===== src/rtl/ip_filter_pkg.sv =====
`default_nettype none
// ============================================================================
// Module   : ip_filter_pkg
// Brief    : Shared state encoding, constants and address-match helper for
//            the IP receive filter.
// Revision : 1.0
// ============================================================================
package ip_filter_pkg;

    typedef enum logic [1:0] {
        ST_IDLE = 2'd0,
        ST_HDR  = 2'd1,
        ST_PASS = 2'd2,
        ST_DROP = 2'd3
    } state_t;

    localparam logic [7:0]  PROTO_UDP = 8'd17;
    localparam logic [31:0] IP_BCAST  = 32'hFFFF_FFFF;

    // Unicast to us, limited broadcast, or directed broadcast on our subnet.
    function automatic logic dest_match(
        input logic [31:0] dest,
        input logic [31:0] local_ip,
        input logic [31:0] subnet_mask
    );
        return (dest == local_ip) ||
               (dest == IP_BCAST) ||
               (dest == (local_ip | ~subnet_mask));
    endfunction

endpackage
`default_nettype wire


===== src/rtl/ip_rx_filter_sat_counter.sv =====
`default_nettype none
// ============================================================================
// Module   : sat_counter
// Brief    : Saturating event counter; holds at all-ones instead of wrapping.
// Revision : 1.0
// ============================================================================
module sat_counter #(
    parameter int WIDTH = 16
) (
    input  logic             clk,
    input  logic             rst,
    input  logic             inc,
    output logic [WIDTH-1:0] count
);

    always_ff @(posedge clk) begin
        if (rst) begin
            count <= '0;
        end else if (inc && (count != {WIDTH{1'b1}})) begin
            count <= count + 1'b1;
        end
    end

endmodule
`default_nettype wire


===== src/rtl/ip_rx_filter.sv =====
`default_nettype none
// ============================================================================
// Module   : ip_rx_filter
// Brief    : Accepts IP packets of one protocol addressed to this station,
//            forwards them and discards everything else, with statistics.
// Revision : 1.0
// ============================================================================
module ip_rx_filter
    import ip_filter_pkg::*;
#(
    parameter logic [7:0] PROTOCOL  = PROTO_UDP,
    parameter int         CNT_WIDTH = 16
) (
    input  logic                 clk,
    input  logic                 rst,
    input  logic [31:0]          local_ip,
    input  logic [31:0]          subnet_mask,

    input  logic                 s_ip_hdr_valid,
    output logic                 s_ip_hdr_ready,
    input  logic [5:0]           s_ip_dscp,
    input  logic [1:0]           s_ip_ecn,
    input  logic [15:0]          s_ip_length,
    input  logic [7:0]           s_ip_ttl,
    input  logic [7:0]           s_ip_protocol,
    input  logic [31:0]          s_ip_source_ip,
    input  logic [31:0]          s_ip_dest_ip,
    input  logic [7:0]           s_ip_payload_axis_tdata,
    input  logic                 s_ip_payload_axis_tvalid,
    output logic                 s_ip_payload_axis_tready,
    input  logic                 s_ip_payload_axis_tlast,
    input  logic                 s_ip_payload_axis_tuser,

    output logic                 m_ip_hdr_valid,
    input  logic                 m_ip_hdr_ready,
    output logic [5:0]           m_ip_dscp,
    output logic [1:0]           m_ip_ecn,
    output logic [15:0]          m_ip_length,
    output logic [7:0]           m_ip_ttl,
    output logic [7:0]           m_ip_protocol,
    output logic [31:0]          m_ip_source_ip,
    output logic [31:0]          m_ip_dest_ip,
    output logic [7:0]           m_ip_payload_axis_tdata,
    output logic                 m_ip_payload_axis_tvalid,
    input  logic                 m_ip_payload_axis_tready,
    output logic                 m_ip_payload_axis_tlast,
    output logic                 m_ip_payload_axis_tuser,

    output logic [CNT_WIDTH-1:0] pass_count,
    output logic [CNT_WIDTH-1:0] drop_count,
    output logic [CNT_WIDTH-1:0] err_count
);

    state_t r_state;
    state_t w_next;
    logic   w_hdr_fire;
    logic   w_match;
    logic   w_pass_done;
    logic   w_drop_done;
    logic   w_err_done;

    // Match is decided from the live header so the verdict lands with the
    // registered fields on the very next cycle.
    assign w_hdr_fire = (r_state == ST_IDLE) && s_ip_hdr_valid;
    assign w_match    = (s_ip_protocol == PROTOCOL) &&
                        dest_match(s_ip_dest_ip, local_ip, subnet_mask);

    always_ff @(posedge clk) begin
        if (rst) begin
            r_state        <= ST_IDLE;
            m_ip_dscp      <= '0;
            m_ip_ecn       <= '0;
            m_ip_length    <= '0;
            m_ip_ttl       <= '0;
            m_ip_protocol  <= '0;
            m_ip_source_ip <= '0;
            m_ip_dest_ip   <= '0;
        end else begin
            r_state <= w_next;
            if (w_hdr_fire) begin
                m_ip_dscp      <= s_ip_dscp;
                m_ip_ecn       <= s_ip_ecn;
                m_ip_length    <= s_ip_length;
                m_ip_ttl       <= s_ip_ttl;
                m_ip_protocol  <= s_ip_protocol;
                m_ip_source_ip <= s_ip_source_ip;
                m_ip_dest_ip   <= s_ip_dest_ip;
            end
        end
    end

    always_comb begin
        w_next                   = r_state;
        s_ip_hdr_ready           = 1'b0;
        m_ip_hdr_valid           = 1'b0;
        s_ip_payload_axis_tready = 1'b0;
        m_ip_payload_axis_tvalid = 1'b0;
        m_ip_payload_axis_tdata  = '0;
        m_ip_payload_axis_tlast  = 1'b0;
        m_ip_payload_axis_tuser  = 1'b0;
        w_pass_done              = 1'b0;
        w_drop_done              = 1'b0;
        case (r_state)
            ST_IDLE: begin
                s_ip_hdr_ready = 1'b1;
                if (s_ip_hdr_valid) begin
                    w_next = w_match ? ST_HDR : ST_DROP;
                end
            end
            ST_HDR: begin
                m_ip_hdr_valid = 1'b1;
                if (m_ip_hdr_ready) begin
                    w_next = ST_PASS;
                end
            end
            ST_PASS: begin
                s_ip_payload_axis_tready = m_ip_payload_axis_tready;
                m_ip_payload_axis_tvalid = s_ip_payload_axis_tvalid;
                m_ip_payload_axis_tdata  = s_ip_payload_axis_tdata;
                m_ip_payload_axis_tlast  = s_ip_payload_axis_tlast;
                m_ip_payload_axis_tuser  = s_ip_payload_axis_tuser;
                if (s_ip_payload_axis_tvalid && m_ip_payload_axis_tready &&
                    s_ip_payload_axis_tlast) begin
                    w_next      = ST_IDLE;
                    w_pass_done = 1'b1;
                end
            end
            ST_DROP: begin
                s_ip_payload_axis_tready = 1'b1;
                if (s_ip_payload_axis_tvalid && s_ip_payload_axis_tlast) begin
                    w_next      = ST_IDLE;
                    w_drop_done = 1'b1;
                end
            end
            default: w_next = ST_IDLE;
        endcase
    end

    assign w_err_done = w_pass_done && s_ip_payload_axis_tuser;

    sat_counter #(.WIDTH(CNT_WIDTH)) u_pass_cnt (
        .clk   (clk),
        .rst   (rst),
        .inc   (w_pass_done),
        .count (pass_count)
    );

    sat_counter #(.WIDTH(CNT_WIDTH)) u_drop_cnt (
        .clk   (clk),
        .rst   (rst),
        .inc   (w_drop_done),
        .count (drop_count)
    );

    sat_counter #(.WIDTH(CNT_WIDTH)) u_err_cnt (
        .clk   (clk),
        .rst   (rst),
        .inc   (w_err_done),
        .count (err_count)
    );

endmodule
`default_nettype wire

===== config.mk =====
export PLATFORM = ihp-sg13g2
export DESIGN_NAME = ip_rx_filter
export DESIGN_NICKNAME = d
export VERILOG_FILES = /design/src/rtl/ip_filter_pkg.sv /design/src/rtl/ip_rx_filter_sat_counter.sv /design/src/rtl/ip_rx_filter.sv
export SDC_FILE = /design/constraint.sdc
export NUM_CORES = 1
export LEC_CHECK = 0
export ABC_CLOCK_PERIOD_IN_PS = 1650
export BUFFER_PORTS_ARGS = -buffer_cell sg13g2_buf_4
export CAP_MARGIN = 0
export CORE_ASPECT_RATIO = 1.25
export CORE_MARGIN = 18
export CORE_UTILIZATION = 50
export DETAILED_ROUTE_END_ITERATION = 16
export PLACE_DENSITY = 0.81
export SETUP_SLACK_MARGIN = 0.5
export SLEW_MARGIN = 20
export SYNTH_ARGS = -nofsm -noshare
export SYNTH_HDL_FRONTEND = slang
export SYNTH_SLANG_ARGS = --single-unit

===== constraint.sdc =====
create_clock -name clk -period 1.65 [get_ports clk]
set_input_delay 0.0825 -clock clk [delete_from_list [all_inputs] [get_ports clk]]
set_output_delay 0.0825 -clock clk [all_outputs]
set_load 0.05 [all_outputs]

# Word-level counts from Yosys, hierarchy flattened
# Index checks and enable logic that the tools add are counted.
classes:
  add_sub_neg: 3
  n_eq_ne: 14
  n_mux: 17
  bitwise: 2
  reduce_logical: 13
op_table:
  columns: ["cell", "n"]
  rows:
  - ["$eq 32x32->1", 2]
  - ["$add 16x1->16 const B", 3]
  - ["$ne 16x16->1 const B", 3]
  - ["$eq 32x32->1 const B", 1]
  - ["$not 32->32", 1]
  - ["$or 32x32->32", 1]
  - ["$mux 2", 5]
  - ["$logic_and 1x1->1", 9]
  - ["$mux 1", 9]
  - ["$eq 8x5->1 const B", 1]
  - ["$mux 8", 1]
  - ["$ne 2x2->1 const B", 4]
  - ["$pmux 2 s4", 1]
  - ["$eq 2x2->1 const B", 2]
  - ["$reduce_and 4->1", 1]
  - ["$eq 2x1->1 const B", 1]
  - ["$logic_not 2->1", 1]
  - ["$logic_or 1x1->1", 2]
  - ["$pmux 1 s2", 1]
totals:
  regBits: 154
  out_inout_bits: 166
  elab_cells: 60

# Longest topological paths before layout
# Gate-level depths: netlist (run 1).
depth:
  depth_word: 8
  depth_mapped: 8
  depth_no_buf: 6

# By module
# From an unflattened synthesis (run 1), not the netlist that was laid out.
hier_totals:
  cells_unflattened: 930
  hier_area_um2: 14787.0
by_module_without_submodules:
  columns: ["mod", "n_inst", "cells_each", "area_per_inst_um2", "seq_area_each_um2"]
  rows:
  - ["ip_rx_filter", 1, 642, 10073.2, 5192.8]
  - ["sat_counter", 3, 96, 1571.3, 783.8]

# Worst setup path before layout (run 1)
# No wires, ideal clock.
synth_timing:
  path_type: "register to register"
  startpoint: "register u_pass_cnt.count[1]"
  endpoint: "register u_pass_cnt.count[14]"
  arrival_ns: 1.245
  slack_ns: 0.279
  path_stages_with_launch: 7
  path_buffers: 0
  period_less_slack_ns: 1.371
  path_cell_list: "dfrbpq_1 > nand4_1 > nor4_2 > and3_2 > nand3_1 > nor2_1 > nor3_1"
synth_between:
  elab_chain_len: 2
  elab_cells_between_ends: 3
  classes_between: "add/sub: 1; eq/ne: 1; reduce/logical: 1"
synth_lines:
  columns: ["element", "line", "rtl"]
  rows:
  - ["start: declaration", "ip_rx_filter_sat_counter.sv:13", "output logic [WIDTH-1:0] count"]
  - ["start signal: assignment", "ip_rx_filter_sat_counter.sv:20", "count <= count + 1'b1;"]
  - ["parallel branches: the longest is 2 deep, another holds $add 16x1->16", null, null]
# Several ways; the timed one is not identified.
# A chain may end at the register's enable or synchronous reset.

# Worst setup path after layout (run 1)
layout_timing:
  startpoint: "register u_pass_cnt.count[0]"
  endpoint: "register u_pass_cnt.count[9]"
# Same word-level chain as after synthesis.

==> run summary, run 1 <==
SETUP PATH
--------------------------------------------------------------------------------------------------
Launching element type of the critical path .........................................     register
Slowest CP cell .....................................................................      nand4_1
Capture point of the worst reg-to-reg path .......................................... u_pass_cnt.count[9]
Endpoint required time on the critical path .........................................      1.90 ns
Worst Reg2Reg Path Length in Cells ..................................................            8
Cell-by-cell trace of the critical path ............................................. nand4_1, nor4_2, buf_1, a21oi_2, buf_2, nand3_1, xor2_1, nor2_1
Worst reg-to-reg setup slack ........................................................      0.37 ns
Worst r2r src ....................................................................... u_pass_cnt.count[0]
Longest individual stage delay on the worst path ....................................      0.20 ns
Kind of end point of the critical path ..............................................     register
Crit path buf inv count .............................................................            2
Signal arrival time at the worst endpoint ...........................................      1.53 ns
Worst Path Class, Setup ............................................................. register to register
Worst Path Max Fanout ...............................................................            3
CP top delay family ................................................................. simple AND/OR/NAND/NOR gates

TIMING
--------------------------------------------------------------------------------------------------
Sum Neg Setup Slack .................................................................         0 ns
Worst slew margin relative to its limit .............................................        0.903
Maximum clock frequency .............................................................      781 MHz
Max-fanout violation count ..........................................................            1
Final count of negative-setup-slack endpoints .......................................            0
Final clock period utilization by the worst path ....................................        0.776
Fin. Hold Viols .....................................................................            0
Clock Skew ..........................................................................    0.0118 ns
Min cycle time layout ...............................................................      1.28 ns
Hold Worst Slack ....................................................................    0.0366 ns
Final-report max-slew violation count ...............................................            0
Measured slew at the worst slew-check pin ...........................................     0.244 ns
RSZ-0062 raised after global routing ................................................         true

LOGIC SYNTHESIS
--------------------------------------------------------------------------------------------------
Average size of a mapped cell .......................................................   15.8 sq um
Dominant register cell in the synthesized netlist ...................................     dfrbpq_1
Count of state elements after synthesis .............................................          154
Number of different library cells in the post-synthesis netlist .....................           31
Sequential-to-total area share from yosys stat ......................................        0.533
Synthesized area .................................................................... 0.0141 sq mm
Synthesized instance count ..........................................................          893
Warnings, synthesis .................................................................            1

FLOORPLAN
--------------------------------------------------------------------------------------------------
Placeable core region ............................................................... 0.0277 sq mm
Area of the die ..................................................................... 0.0418 sq mm
I/O Pins ............................................................................          350
Die H ...............................................................................       224 um
Die boundary width ..................................................................       186 um
Initial standard-cell utilization of the core .......................................        0.510
Core Rows ...........................................................................           49
Well tap count ......................................................................            0

HOLD PATH
--------------------------------------------------------------------------------------------------
Class of the worst hold path ........................................................ primary input to register
WHS Endpoint ........................................................................   r_state[0]
Hold-critical path depth ............................................................            4
Start point of the worst hold path .................................................. s_ip_hdr_valid

GLOBAL ROUTING
--------------------------------------------------------------------------------------------------
Leftover overflow at the end of global routing ......................................            0
Metal3 demand-to-capacity share in global routing ...................................        0.203
Gr busiest metal ....................................................................       Metal2
Metal2 Use GR .......................................................................        0.413
Initial antenna violation count .....................................................            0
Via count of the first global-routing pass ..........................................         9075
Pin count of the biggest net entering global routing ................................           17
Metal4 Usage GRT ....................................................................       0.0149
Global-route wire length before repair ..............................................     71400 um
Overall track demand over capacity in global routing ................................        0.153

OUTCOME
--------------------------------------------------------------------------------------------------
Status .............................................................................. finished, violations left
Violations in the final reports ..................................................... fanout limit

PLACEMENT
--------------------------------------------------------------------------------------------------
Detailed-placement wirelength estimate ..............................................     33100 um
Count of buffers inserted at the top-level ports ....................................          349
Routability congestion estimate .....................................................        0.620
Cells after DPL .....................................................................         1413

CLOCK NETWORK
--------------------------------------------------------------------------------------------------
TritonCTS sink count ................................................................          154
Clock buffer count from CTS .........................................................           49
Max clock buf depth .................................................................            3
TritonCTS clock tree ................................................................        built
Clock transition time at the flip-flop clock pins of the worst setup and hold paths .      0.03 ns
H-tree depth reported by CTS ........................................................            5
Clock network latency to the later pin of the worst-skew pair .......................      0.37 ns
Root buf cell .......................................................................        buf_8

CELLS AND AREA
--------------------------------------------------------------------------------------------------
Number of nets in the finished design ...............................................         1805
Finished Layout Cells ...............................................................         1628
Area of combinational cells with multiple inputs .................................... 0.00646 sq mm
Final-layout fill cell count ........................................................          740
Synth-to-Final Area Change ..........................................................        78.2%
Storage cell area ................................................................... 0.00760 sq mm
Fraction of final layout cells sized beyond drive strength 1 ........................        0.349
Antenna cell count ..................................................................            0
Final core utilization ..............................................................        0.909

ROUTE
--------------------------------------------------------------------------------------------------
Wire per inst .......................................................................      32.0 um
Number of vias after detailed routing ...............................................         9644
Router iterations before antenna repair .............................................            5
DRC errors left .....................................................................            0
1st-iter DRT viols ..................................................................          807
Average vias per placed instance ....................................................         5.92
Post-detailed-routing wire length ...................................................     52100 um
Count of antenna-violating nets left after detailed routing .........................            0

PWR
--------------------------------------------------------------------------------------------------
Leakage power .......................................................................       460 nW
IR drop worst, VDD ..................................................................      15.1 mV
Power Density .......................................................................  470 mW/mm^2
Overall power .......................................................................      11.8 mW

JOB
--------------------------------------------------------------------------------------------------
Max-cap violation count .............................................................            0

## flip-flops by register name, indices dropped and copies added (netlist names)
signal and flops:
r_state 2, m_ip_source_ip 32, m_ip_protocol 8, u_err_cnt.count 16, u_drop_cnt.count 16, u_pass_cnt.count 16, m_ip_dest_ip 32, m_ip_ttl 8
m_ip_ecn 2, m_ip_dscp 6, m_ip_length 16
## worst max-delay path by stage
| stage | from | endpoint | cells after the start |
|---|---|---|---|
| floorplan | u_pass_cnt.count[0] | u_pass_cnt.count[14] | 6 |
| global placement | r_state[1] | u_err_cnt.count[2] | 7 |
| detailed placement | r_state[1] | u_err_cnt.count[2] | 7 |
| CTS | r_state[1] | u_err_cnt.count[2] | 8 |
| global route | u_pass_cnt.count[0] | u_pass_cnt.count[9] | 8 |
| finish | u_pass_cnt.count[0] | u_pass_cnt.count[9] | 8 |
## cell usage after synthesis, drive strengths merged, types with 18 or more instances
cell	number	share of area
xnor2	19	0.019
dfrbpq	154	0.53
inv	23	0.0088
nand4	24	0.018
nor3	21	0.013
buf	50	0.028
a21oi	125	0.081
nand3	21	0.013
nor4	18	0.015
nand2	230	0.12
xor2	46	0.047
nor2	70	0.036
and2	20	0.013
## timing repair
item                       CTS  global route
setup buffers               26            26
resized for setup           51           110
setup endpoints to repair  148           141
hold buffers               105             0
pin swaps                   33            36
gates cloned                 0             0
hold endpoints to repair   105             0
## kinds of logic (layout without fill, tap and decap cells)
| group | after synthesis | in the layout | share of synthesized area |
|---|---|---|---|
| compound gates | 147 | 147 | 0.0969 |
| xor+xnor | 65 | 65 | 0.0667 |
| buf+inv | 73 | 655 | 0.0372 |
| flops | 154 | 154 | 0.533 |
| other cells | 1 | 154 | 0.000513 |
| simple gates | 453 | 453 | 0.265 |
## final cells by class
cell class | count | share of cell area
timing repair buffer | 574 | 0.331
sequential | 154 | 0.302
multi-input combinational | 665 | 0.256
clock buffer | 52 | 0.0605
tie | 154 | 0.0443
inverter | 23 | 0.00511
clock inverter | 6 | 0.00130
## metal layers
metal / routed length [um] / part of all wire / up-vias
Metal4: 4930 / 0.095 / 18
Metal2: 27900 / 0.54 / 4573
Metal5: 149 / 0.0029 / -
Metal3: 19100 / 0.37 / 626
Metal1: - / - / 4427
## per-stage QoR
stage | cell area [sq um] | setup slack [ns]
global placement | 20600 | 0.294
finish | 25200 | 0.369
detailed placement | 20600 | 0.237
floorplan | 15400 | 0.433
CTS | 24400 | 0.445
global route | 25200 | 0.293
## report_power, final
group          internal (mW)  switching (mW)
clock                   2.90            1.37
sequential              5.33          0.0867
combinational          0.991            1.15
total                   9.23            2.61
## placed cells by master, fill, tap and decap left out, drive strengths merged, types with 7 or more instances in the layout
cell type and count:
buf 521, nand2 230, tiehi 154, dfrbpq 154, a21oi 125, dlygate4sd3 105, nor2 70, xor2 46
inv 29, nand4 24, nand3 21, nor3 21, and2 20, xnor2 19, nor4 18, nor2b 14
a22oi 13, and4 12, or2 8, o21ai 7, nand2b 7, and3 7
## worst register-to-register path, stage by stage (launching register included)
cell and delay, ns:
dfrbpq_2 0.19, nand4_1 0.20, nor4_2 0.20, buf_1 0.12
a21oi_2 0.08, buf_2 0.10, nand3_1 0.06, xor2_1 0.15
nor2_1 0.06
Note: power is estimated with default switching activity, not from simulation.
==> run 2, diff against run 1 <==
ABC_CLOCK_PERIOD_IN_PS = 1300   (was 1650)
clock period = 1.3 ns   (was 1.65 ns; I/O delays follow)
==> run 2 against run 1 <==
The run now fails in global routing (5_1_grt); synthesized cell count unchanged; area after synthesis unchanged.
==> run summary, run 2 <==
OUTCOME
------------------------------------------------------------------------------
Status .......................................................... did not finish   was finished, violations left
Stopping stage .................................................. global routing (5_1_grt)
First reported error ............................................ [ERROR DPL-0038] Utilization greater than 100%, impossible to legalize

FLOORPLAN
------------------------------------------------------------------------------
Initial standard-cell utilization of the core ...................        0.510   unchanged
I/O Pins ........................................................          350   unchanged
Die boundary width ..............................................       186 um   unchanged
Die H ...........................................................       224 um   unchanged
Core Rows .......................................................           49   unchanged

LOGIC SYNTHESIS
------------------------------------------------------------------------------
Dominant register cell in the synthesized netlist ...............     dfrbpq_1   unchanged
Warnings, synthesis .............................................            1   unchanged
Proportion of netlist area held by the largest area contributor .        0.533   unchanged
Average size of a mapped cell ...................................   15.8 sq um   unchanged
Most instantiated cells after synthesis ......................... 230 x nand2_1, 154 x dfrbpq_1, 124 x a21oi_1, 70 x nor2_1, 46 x xor2_1   unchanged
Count of state elements after synthesis .........................          154   unchanged
Leading cell type by number of instances after synthesis ........      nand2_1   unchanged
Number of different library cells in the post-synthesis netlist .           31   unchanged
Post-synthesis cell type with the largest combined area .........     dfrbpq_1   unchanged
Synthesized instance count ......................................          893   unchanged
Sequential-to-total area share from yosys stat ..................        0.533   unchanged
Area contributors post-synth .................................... dfrbpq_1 53%, nand2_1 12%, a21oi_1 8.0%   unchanged
Synthesized area ................................................ 0.0141 sq mm   unchanged

PLACEMENT
------------------------------------------------------------------------------
Count of buffers inserted at the top-level ports ................          349   unchanged
Routability congestion estimate .................................        0.610   was 0.620
Detailed-placement wirelength estimate ..........................     34000 um   was 33100 um

CLOCK NETWORK
------------------------------------------------------------------------------
Root buf cell ...................................................        buf_8   unchanged
TritonCTS sink count ............................................          154   unchanged
Max clock buf depth .............................................            3   unchanged
Clock buffer count from CTS .....................................           49   unchanged
H-tree depth reported by CTS ....................................            5   unchanged

GLOBAL ROUTING
------------------------------------------------------------------------------
Pin count of the biggest net entering global routing ............           17

TIMING
------------------------------------------------------------------------------
Grt repair worst endpoint ....................................... u_pass_cnt.count[2]$_SDFFE_PP0P_/D
Type of the worst endpoint after the last repair ................ register input

## run 2: kinds of logic after synthesis
kind of cell	count (synthesis)	share of synthesized area
and+or+nand+nor	453	0.265
buffers and inverters	73	0.0372
DFF	154	0.533
xor gates and xnor gates	65	0.0667
other	1	0.000513
AOI/OAI and AO/OA	147	0.0969
## run 2: timing repair
action	in CTS
setup buffers	52
cloned	0
gates resized for setup	106
hold endpoints to repair	106
hold buffers	106
setup endpoints to repair	207
pin swaps	42
## run 2: metrics by stage
stage	setup WS, ns	cells	hold WS, ns	utilization	instance area, sq um
CTS	0.126	1644	0.00326	0.918	25500
detailed placement	0.0692	1428	0.238	0.764	21200
global placement	0.107	1428	0.230	0.764	21200
floorplan	0.0829	1046	0.168	-	16300
==> run 3, diff against run 2 <==
CORE_ASPECT_RATIO = unset   (was 1.25)
CORE_UTILIZATION = 40   (was 50)
PLACE_DENSITY = unset   (was 0.81)
PLACE_DENSITY_LB_ADDON = 0.15   (was unset)
SETUP_SLACK_MARGIN = unset   (was 0.5)
==> run 3 against run 2 <==
The flow now finishes, with violations (fanout limit).
==> run summary, run 3 (synthesis gave the netlist of run 1 again) <==
TIMING
--------------------------------------------------------------------------------------------------
Max-fanout violation count ..........................................................            1
Final count of negative-setup-slack endpoints .......................................            0
Worst slew margin relative to its limit .............................................        0.906
Clock Skew ..........................................................................   0.00797 ns
Final-report max-slew violation count ...............................................            0
Min cycle time layout ...............................................................      1.26 ns
Final clock period utilization by the worst path ....................................        0.970
Measured slew at the worst slew-check pin ...........................................     0.235 ns
Hold Worst Slack ....................................................................    0.0350 ns
Maximum clock frequency .............................................................      793 MHz
Final Worst Setup Slack .............................................................    0.0388 ns
Fin. Hold Viols .....................................................................            0

CELLS AND AREA
--------------------------------------------------------------------------------------------------
Non-Filler Cell Area, Final ......................................................... 0.0244 sq mm
Final core utilization ..............................................................        0.702
Fraction of final layout cells sized beyond drive strength 1 ........................        0.280
Synth-to-Final Area Change ..........................................................        72.6%
Finished Layout Cells ...............................................................         1619
Storage cell area ................................................................... 0.00757 sq mm
Number of nets in the finished design ...............................................         1796
Leading cell type in the layout, fill and taps excluded .............................        buf_4
Final-layout fill cell count ........................................................         1608
Top Registers ....................................................................... m_ip_dest_ip x32, m_ip_source_ip x32
Antenna cell count ..................................................................            0
Commonest cells after routing, fill and taps aside .................................. 351 x buf_4, 230 x nand2_1, 154 x tiehi
Area of combinational cells with multiple inputs .................................... 0.00610 sq mm

GLOBAL ROUTING
--------------------------------------------------------------------------------------------------
Overall track demand over capacity in global routing ................................        0.117
Metal2 Use GR .......................................................................        0.299
Initial antenna violation count .....................................................            0
Gr busiest metal ....................................................................       Metal2
Via count of the first global-routing pass ..........................................         8938
Leftover overflow at the end of global routing ......................................            0
Pin count of the biggest net entering global routing ................................           17
Global-route wire length before repair ..............................................     66700 um
Metal3 demand-to-capacity share in global routing ...................................        0.177
Metal4 Usage GRT ....................................................................      0.00633

PLACEMENT
--------------------------------------------------------------------------------------------------
Cells after DPL .....................................................................         1446   was 1428
Post-placement worst setup slack ....................................................   -0.0733 ns   was 0.0692 ns
Placed instance area ................................................................ 0.0210 sq mm   was 0.0212 sq mm
Detailed-placement wirelength estimate ..............................................     35100 um   was 34000 um
Routability congestion estimate .....................................................        0.595   was 0.610
Count of buffers inserted at the top-level ports ....................................          349   unchanged

ROUTE
--------------------------------------------------------------------------------------------------
1st-iter DRT viols ..................................................................          466
Wire per inst .......................................................................      27.9 um
Average vias per placed instance ....................................................         5.25
Router iterations before antenna repair .............................................            5
Post-detailed-routing wire length ...................................................     45200 um
DRC errors left .....................................................................            0
Number of vias after detailed routing ...............................................         8495
Count of antenna-violating nets left after detailed routing .........................            0

OUTCOME
--------------------------------------------------------------------------------------------------
Status .............................................................................. finished, violations left   was did not finish
Violations in the final reports ..................................................... fanout limit

SETUP PATH
--------------------------------------------------------------------------------------------------
Worst Reg2Reg Path Length in Cells ..................................................            8
Crit path buf inv count .............................................................            2
Launching element type of the critical path .........................................     register
Kind of end point of the critical path ..............................................     register
CP top delay family ................................................................. simple AND/OR/NAND/NOR gates
Worst r2r src .......................................................................   r_state[1]
Worst Path Class, Setup ............................................................. register to register
Capture point of the worst reg-to-reg path .......................................... u_pass_cnt.count[3]
Endpoint required time on the critical path .........................................      1.55 ns
Longest individual stage delay on the worst path ....................................      0.20 ns
Worst Path Max Fanout ...............................................................            6
Cell-by-cell trace of the critical path ............................................. nor2b_2, buf_1, nand3_1, a21oi_2, buf_4, nand4_1, xor2_1, nor2_1
Worst setup path start ..............................................................   r_state[1]
Worst reg-to-reg setup slack ........................................................      0.04 ns
Slowest CP cell .....................................................................     dfrbpq_2
Signal arrival time at the worst endpoint ...........................................      1.51 ns

FLOORPLAN
--------------------------------------------------------------------------------------------------
Placeable core region ............................................................... 0.0348 sq mm
Die boundary width ..................................................................       224 um   was 186 um
Well tap count ......................................................................            0
Core Rows ...........................................................................           49   unchanged
Area of the die ..................................................................... 0.0502 sq mm
Die H ...............................................................................       224 um   unchanged
I/O Pins ............................................................................          350   unchanged
Initial standard-cell utilization of the core .......................................        0.407   was 0.510

HOLD PATH
--------------------------------------------------------------------------------------------------
WHS Endpoint ........................................................................   r_state[0]
Hold-critical path depth ............................................................            4
Class of the worst hold path ........................................................ primary input to register
Start point of the worst hold path .................................................. m_ip_hdr_ready

PWR
--------------------------------------------------------------------------------------------------
Power Density .......................................................................  602 mW/mm^2
Leakage power .......................................................................       877 nW
IR drop worst, VDD ..................................................................      18.2 mV

CLOCK NETWORK
--------------------------------------------------------------------------------------------------
Clock network latency to the later pin of the worst-skew pair .......................      0.37 ns
Clock transition time at the flip-flop clock pins of the worst setup and hold paths .      0.03 ns
TritonCTS clock tree ................................................................        built
TritonCTS sink count ................................................................          154   unchanged
H-tree depth reported by CTS ........................................................            5   unchanged
Root buf cell .......................................................................        buf_8   unchanged
Clock buffer count from CTS .........................................................           49   unchanged
Max clock buf depth .................................................................            3   unchanged

JOB
--------------------------------------------------------------------------------------------------
Max-cap violation count .............................................................            0

run 3: per-layer routing:
metal | wire length, um | share of wire
Metal2 | 24300 | 0.54
Metal3 | 19100 | 0.42
Metal4 | 1880 | 0.042
Metal5 | 0 | 0
run 3: through the flow:
step	setup TNS [ns]	total power, mW
after floorplan	0	7.96
after global placement	-0.0309	9.07
after detailed placement	-0.0793	9.09
after CTS	0	14.7
after global routing	-0.0853	15.1
final	0	14.7
run 3: what timing repair did:
item                                    4_1_cts  5_1_grt
hold buffers                                107        0
endpoints found under the setup margin        9       35
hold endpoints to repair                    109        0
resized for setup                             3       11
setup buffers                                 2        6
pin swaps                                     0        6
run 3: worst register-to-register path, delay by kind of cell, from the launching register on:
kind	cells	stage delay (ns)
buffers and inverters	2	0.24
AOI/OAI and AO/OA	1	0.09
xor gates and xnor gates	1	0.13
DFF	1	0.20
and+or+nand+nor	4	0.47
run 3: worst max-delay path by stage:
stage,cells after the start,to
floorplan,7,u_err_cnt.count[2]
global placement,6,r_state[1]
detailed placement,6,r_state[1]
CTS,5,m_ip_payload_axis_tdata[5]
global route,8,u_pass_cnt.count[3]
finish,8,u_pass_cnt.count[3]
run 3: report_power, final:
group	switching [mW]	internal, mW
Combinational	1.31	1.13
Clock	1.69	3.69
Sequential	0.101	6.77
run 3: layout make-up:
class	count	share of cell area
clock buffers	52	0.0625
inverters	23	0.00513
clock inverters	6	0.00134
multi-input cells	665	0.250
repair buffers	565	0.326
flip-flops and latches	154	0.310
tie cells	154	0.0458
==> run 4, diff against run 3 <==
RECOVER_POWER = 50   (was unset)
==> run 4 against run 3 <==
The flow still finishes with violations (fanout limit); critical path depth unchanged; fmax grew 0.69%; clock skew is essentially flat; first-iteration DRC count is 2.4% lower; count of clock-buffer cells in the layout is the same; global-route usage stayed put; largest cell class is now sequential cells.
==> run summary, run 4 (synthesis gave the netlist of run 1 again) <==
GLOBAL ROUTING
--------------------------------------------------------------------------------------------------
Via count of the first global-routing pass ..........................................         8938   unchanged
Global-route wire length before repair ..............................................     66700 um   unchanged
Leftover overflow at the end of global routing ......................................            0   unchanged
Overall track demand over capacity in global routing ................................        0.117   unchanged
Pin count of the biggest net entering global routing ................................           17   unchanged
Initial antenna violation count .....................................................            0   unchanged

CELLS AND AREA
--------------------------------------------------------------------------------------------------
Top Registers ....................................................................... m_ip_dest_ip x32, m_ip_source_ip x32   unchanged
Area of combinational cells with multiple inputs .................................... 0.00610 sq mm   about the same
Number of nets in the finished design ...............................................         1796   unchanged
Storage cell area ................................................................... 0.00757 sq mm   unchanged
Finished Layout Cells ...............................................................         1619   unchanged
Fraction of final layout cells sized beyond drive strength 1 ........................        0.185   was 0.280
Commonest cells after routing, fill and taps aside .................................. 233 x buf_1, 230 x nand2_1, 197 x buf_4   was 351 x buf_4, 230 x nand2_1, 154 x tiehi
Synth-to-Final Area Change ..........................................................        64.7%   was 72.6%
Antenna cell count ..................................................................            0   unchanged
Leading cell type in the layout, fill and taps excluded .............................        buf_1   was buf_4
Final-layout fill cell count ........................................................         1732   was 1608

PWR
--------------------------------------------------------------------------------------------------
Net switching component of the power ................................................      3.08 mW   was 3.10 mW
Leakage power .......................................................................       901 nW   was 877 nW
Power Density .......................................................................  622 mW/mm^2   was 602 mW/mm^2
Fraction of power spent switching nets ..............................................        0.213   was 0.211
Overall power .......................................................................      14.5 mW   was 14.7 mW
Sequential cell fraction of total power .............................................        0.473   was 0.468
Power share of the clock group ......................................................        0.371   was 0.366
Internal power of the cells .........................................................      11.4 mW   was 11.6 mW
IR drop worst, VDD ..................................................................      18.1 mV   was 18.2 mV
Share of power burned in combinational logic ........................................        0.157   was 0.166

TIMING
--------------------------------------------------------------------------------------------------
Final-report max-slew violation count ...............................................            0   unchanged
Max-fanout violation count ..........................................................            1   unchanged
Measured slew at the worst slew-check pin ...........................................     0.275 ns   was 0.235 ns
Maximum clock frequency .............................................................      798 MHz   was 793 MHz
Sum Neg Setup Slack .................................................................         0 ns   unchanged
Clock Skew ..........................................................................   0.00766 ns   was 0.00797 ns
Final count of negative-setup-slack endpoints .......................................            0   unchanged
Min cycle time layout ...............................................................      1.25 ns   was 1.26 ns
Worst slew margin relative to its limit .............................................        0.890   was 0.906
Fin. Hold Viols .....................................................................            0   unchanged
Final clock period utilization by the worst path ....................................        0.964   was 0.970

FLOORPLAN
--------------------------------------------------------------------------------------------------
Die H ...............................................................................       224 um   unchanged
Area of the die ..................................................................... 0.0502 sq mm   unchanged
I/O Pins ............................................................................          350   unchanged
Core Rows ...........................................................................           49   unchanged
Placeable core region ............................................................... 0.0348 sq mm   unchanged
Die boundary width ..................................................................       224 um   unchanged
Initial standard-cell utilization of the core .......................................        0.407   unchanged
Well tap count ......................................................................            0   unchanged

SETUP PATH
--------------------------------------------------------------------------------------------------
Capturing element of the worst setup path ........................................... u_pass_cnt.count[3]   unchanged
Launching element type of the critical path .........................................     register   unchanged
Kind of end point of the critical path ..............................................     register   unchanged
Endpoint required time on the critical path .........................................      1.55 ns   about the same
Worst reg-to-reg setup slack ........................................................      0.05 ns   was 0.04 ns
Worst r2r src .......................................................................   r_state[1]   unchanged
Worst Path Max Fanout ...............................................................            6   unchanged
Worst setup path start ..............................................................   r_state[1]   unchanged
Capture point of the worst reg-to-reg path .......................................... u_pass_cnt.count[3]   unchanged
Signal arrival time at the worst endpoint ...........................................      1.50 ns   was 1.51 ns
Worst Reg2Reg Path Length in Cells ..................................................            8   unchanged
Worst Path Class, Setup ............................................................. register to register   unchanged

CLOCK NETWORK
--------------------------------------------------------------------------------------------------
Max clock buf depth .................................................................            3   unchanged
Clock transition time at the flip-flop clock pins of the worst setup and hold paths .      0.03 ns   about the same
Clock network latency to the later pin of the worst-skew pair .......................      0.37 ns   about the same
Root buf cell .......................................................................        buf_8   unchanged
TritonCTS clock tree ................................................................        built   unchanged
Clock buffer count from CTS .........................................................           49   unchanged
H-tree depth reported by CTS ........................................................            5   unchanged
TritonCTS sink count ................................................................          154   unchanged

ROUTE
--------------------------------------------------------------------------------------------------
Routed Metal2 length ................................................................     24600 um   was 24300 um
Router iterations before antenna repair .............................................            5   unchanged
DRC errors left .....................................................................            0   unchanged
Average vias per placed instance ....................................................         5.28   was 5.25
1st-iter DRT viols ..................................................................          455   was 466
Metal4 WL post-DR ...................................................................      1560 um   was 1880 um
Routed length on Metal3 .............................................................     19200 um   was 19100 um
Wire per inst .......................................................................      28.0 um   was 27.9 um
Post-detailed-routing wire length ...................................................     45400 um   was 45200 um
Count of antenna-violating nets left after detailed routing .........................            0   unchanged
Number of vias after detailed routing ...............................................         8549   was 8495

OUTCOME
--------------------------------------------------------------------------------------------------
Violations in the final reports ..................................................... fanout limit   unchanged
Status .............................................................................. finished, violations left   unchanged

PLACEMENT
--------------------------------------------------------------------------------------------------
Routability congestion estimate .....................................................        0.595   unchanged
Cells after DPL .....................................................................         1446   unchanged
Detailed-placement wirelength estimate ..............................................     35100 um   unchanged
Count of buffers inserted at the top-level ports ....................................          349   unchanged

HOLD PATH
--------------------------------------------------------------------------------------------------
Start point of the worst hold path .................................................. m_ip_hdr_ready   unchanged
Class of the worst hold path ........................................................ primary input to register   unchanged

JOB
--------------------------------------------------------------------------------------------------
Max-cap violation count .............................................................            0   unchanged

==> run 4: critical path, stage by stage, from the launching register on <==
cell and delay (ns):
dfrbpq_2 0.20, nor2b_2 0.14, buf_1 0.12, nand3_1 0.13, a21oi_2 0.09, buf_4 0.12, nand4_1 0.14, xor2_1 0.13
nor2_1 0.06
==> run 4: area by class of cell <==
class	count	share of cell area
clock buffer	52	0.0655
clock inverter	6	0.00140
inverter	23	0.00537
multi-input combinational	665	0.262
sequential	154	0.325
tie	154	0.0480
timing repair buffer	565	0.293
==> run 4: power groups by stage <==
stage               Sequential, mW  Clock (mW)  Combinational, mW
global route                  6.87        5.67               2.42
floorplan                     7.30           0              0.656
detailed placement            6.92           0               2.17
global placement              6.91           0               2.16
CTS                           6.87        5.42               2.40
finish                        6.85        5.37               2.27
==> run 4: per-layer routing <==
layer,share of wire,up-vias,global-route usage
Metal1,-,4409,-
Metal2,0.54,3958,0.299
Metal5,0.00022,-,0
Metal4,0.034,2,0.00633
Metal3,0.42,180,0.177
==> run 4: how the worst min path moves through the flow <==
stage,endpoint,slack [ns],depth (start not counted)
floorplan,m_ip_dest_ip[0],0.17,2
global placement,u_pass_cnt.count[10],0.23,2
detailed placement,u_pass_cnt.count[10],0.23,2
CTS,r_state[0],0.01,4
global route,r_state[0],0.03,4
finish,r_state[0],0.03,4
==> run 4: per-stage QoR <==
step | cell area [sq um] | util | hold slack [ns] | setup WS (ns)
5_1_grt | 23300 | 0.670 | 0.0267 | -0.0240
2_1_floorplan | 15300 | - | 0.171 | 0.0104
4_1_cts | 24300 | 0.700 | 0.0136 | 0.00981
6_report | 23300 | 0.670 | 0.0341 | 0.0474
3_5_place_dp | 21000 | 0.604 | 0.229 | -0.0733
3_3_place_gp | 21000 | 0.604 | 0.230 | -0.0309
==> run 4: what timing repair did <==
action                                  in CTS  in global routing
endpoints found under the setup margin       9                 35
resized for setup                            3                 11
hold endpoints to repair                   109                  0
hold buffers                               107                  0
pin swaps                                    0                  6
setup buffers                                2                  6
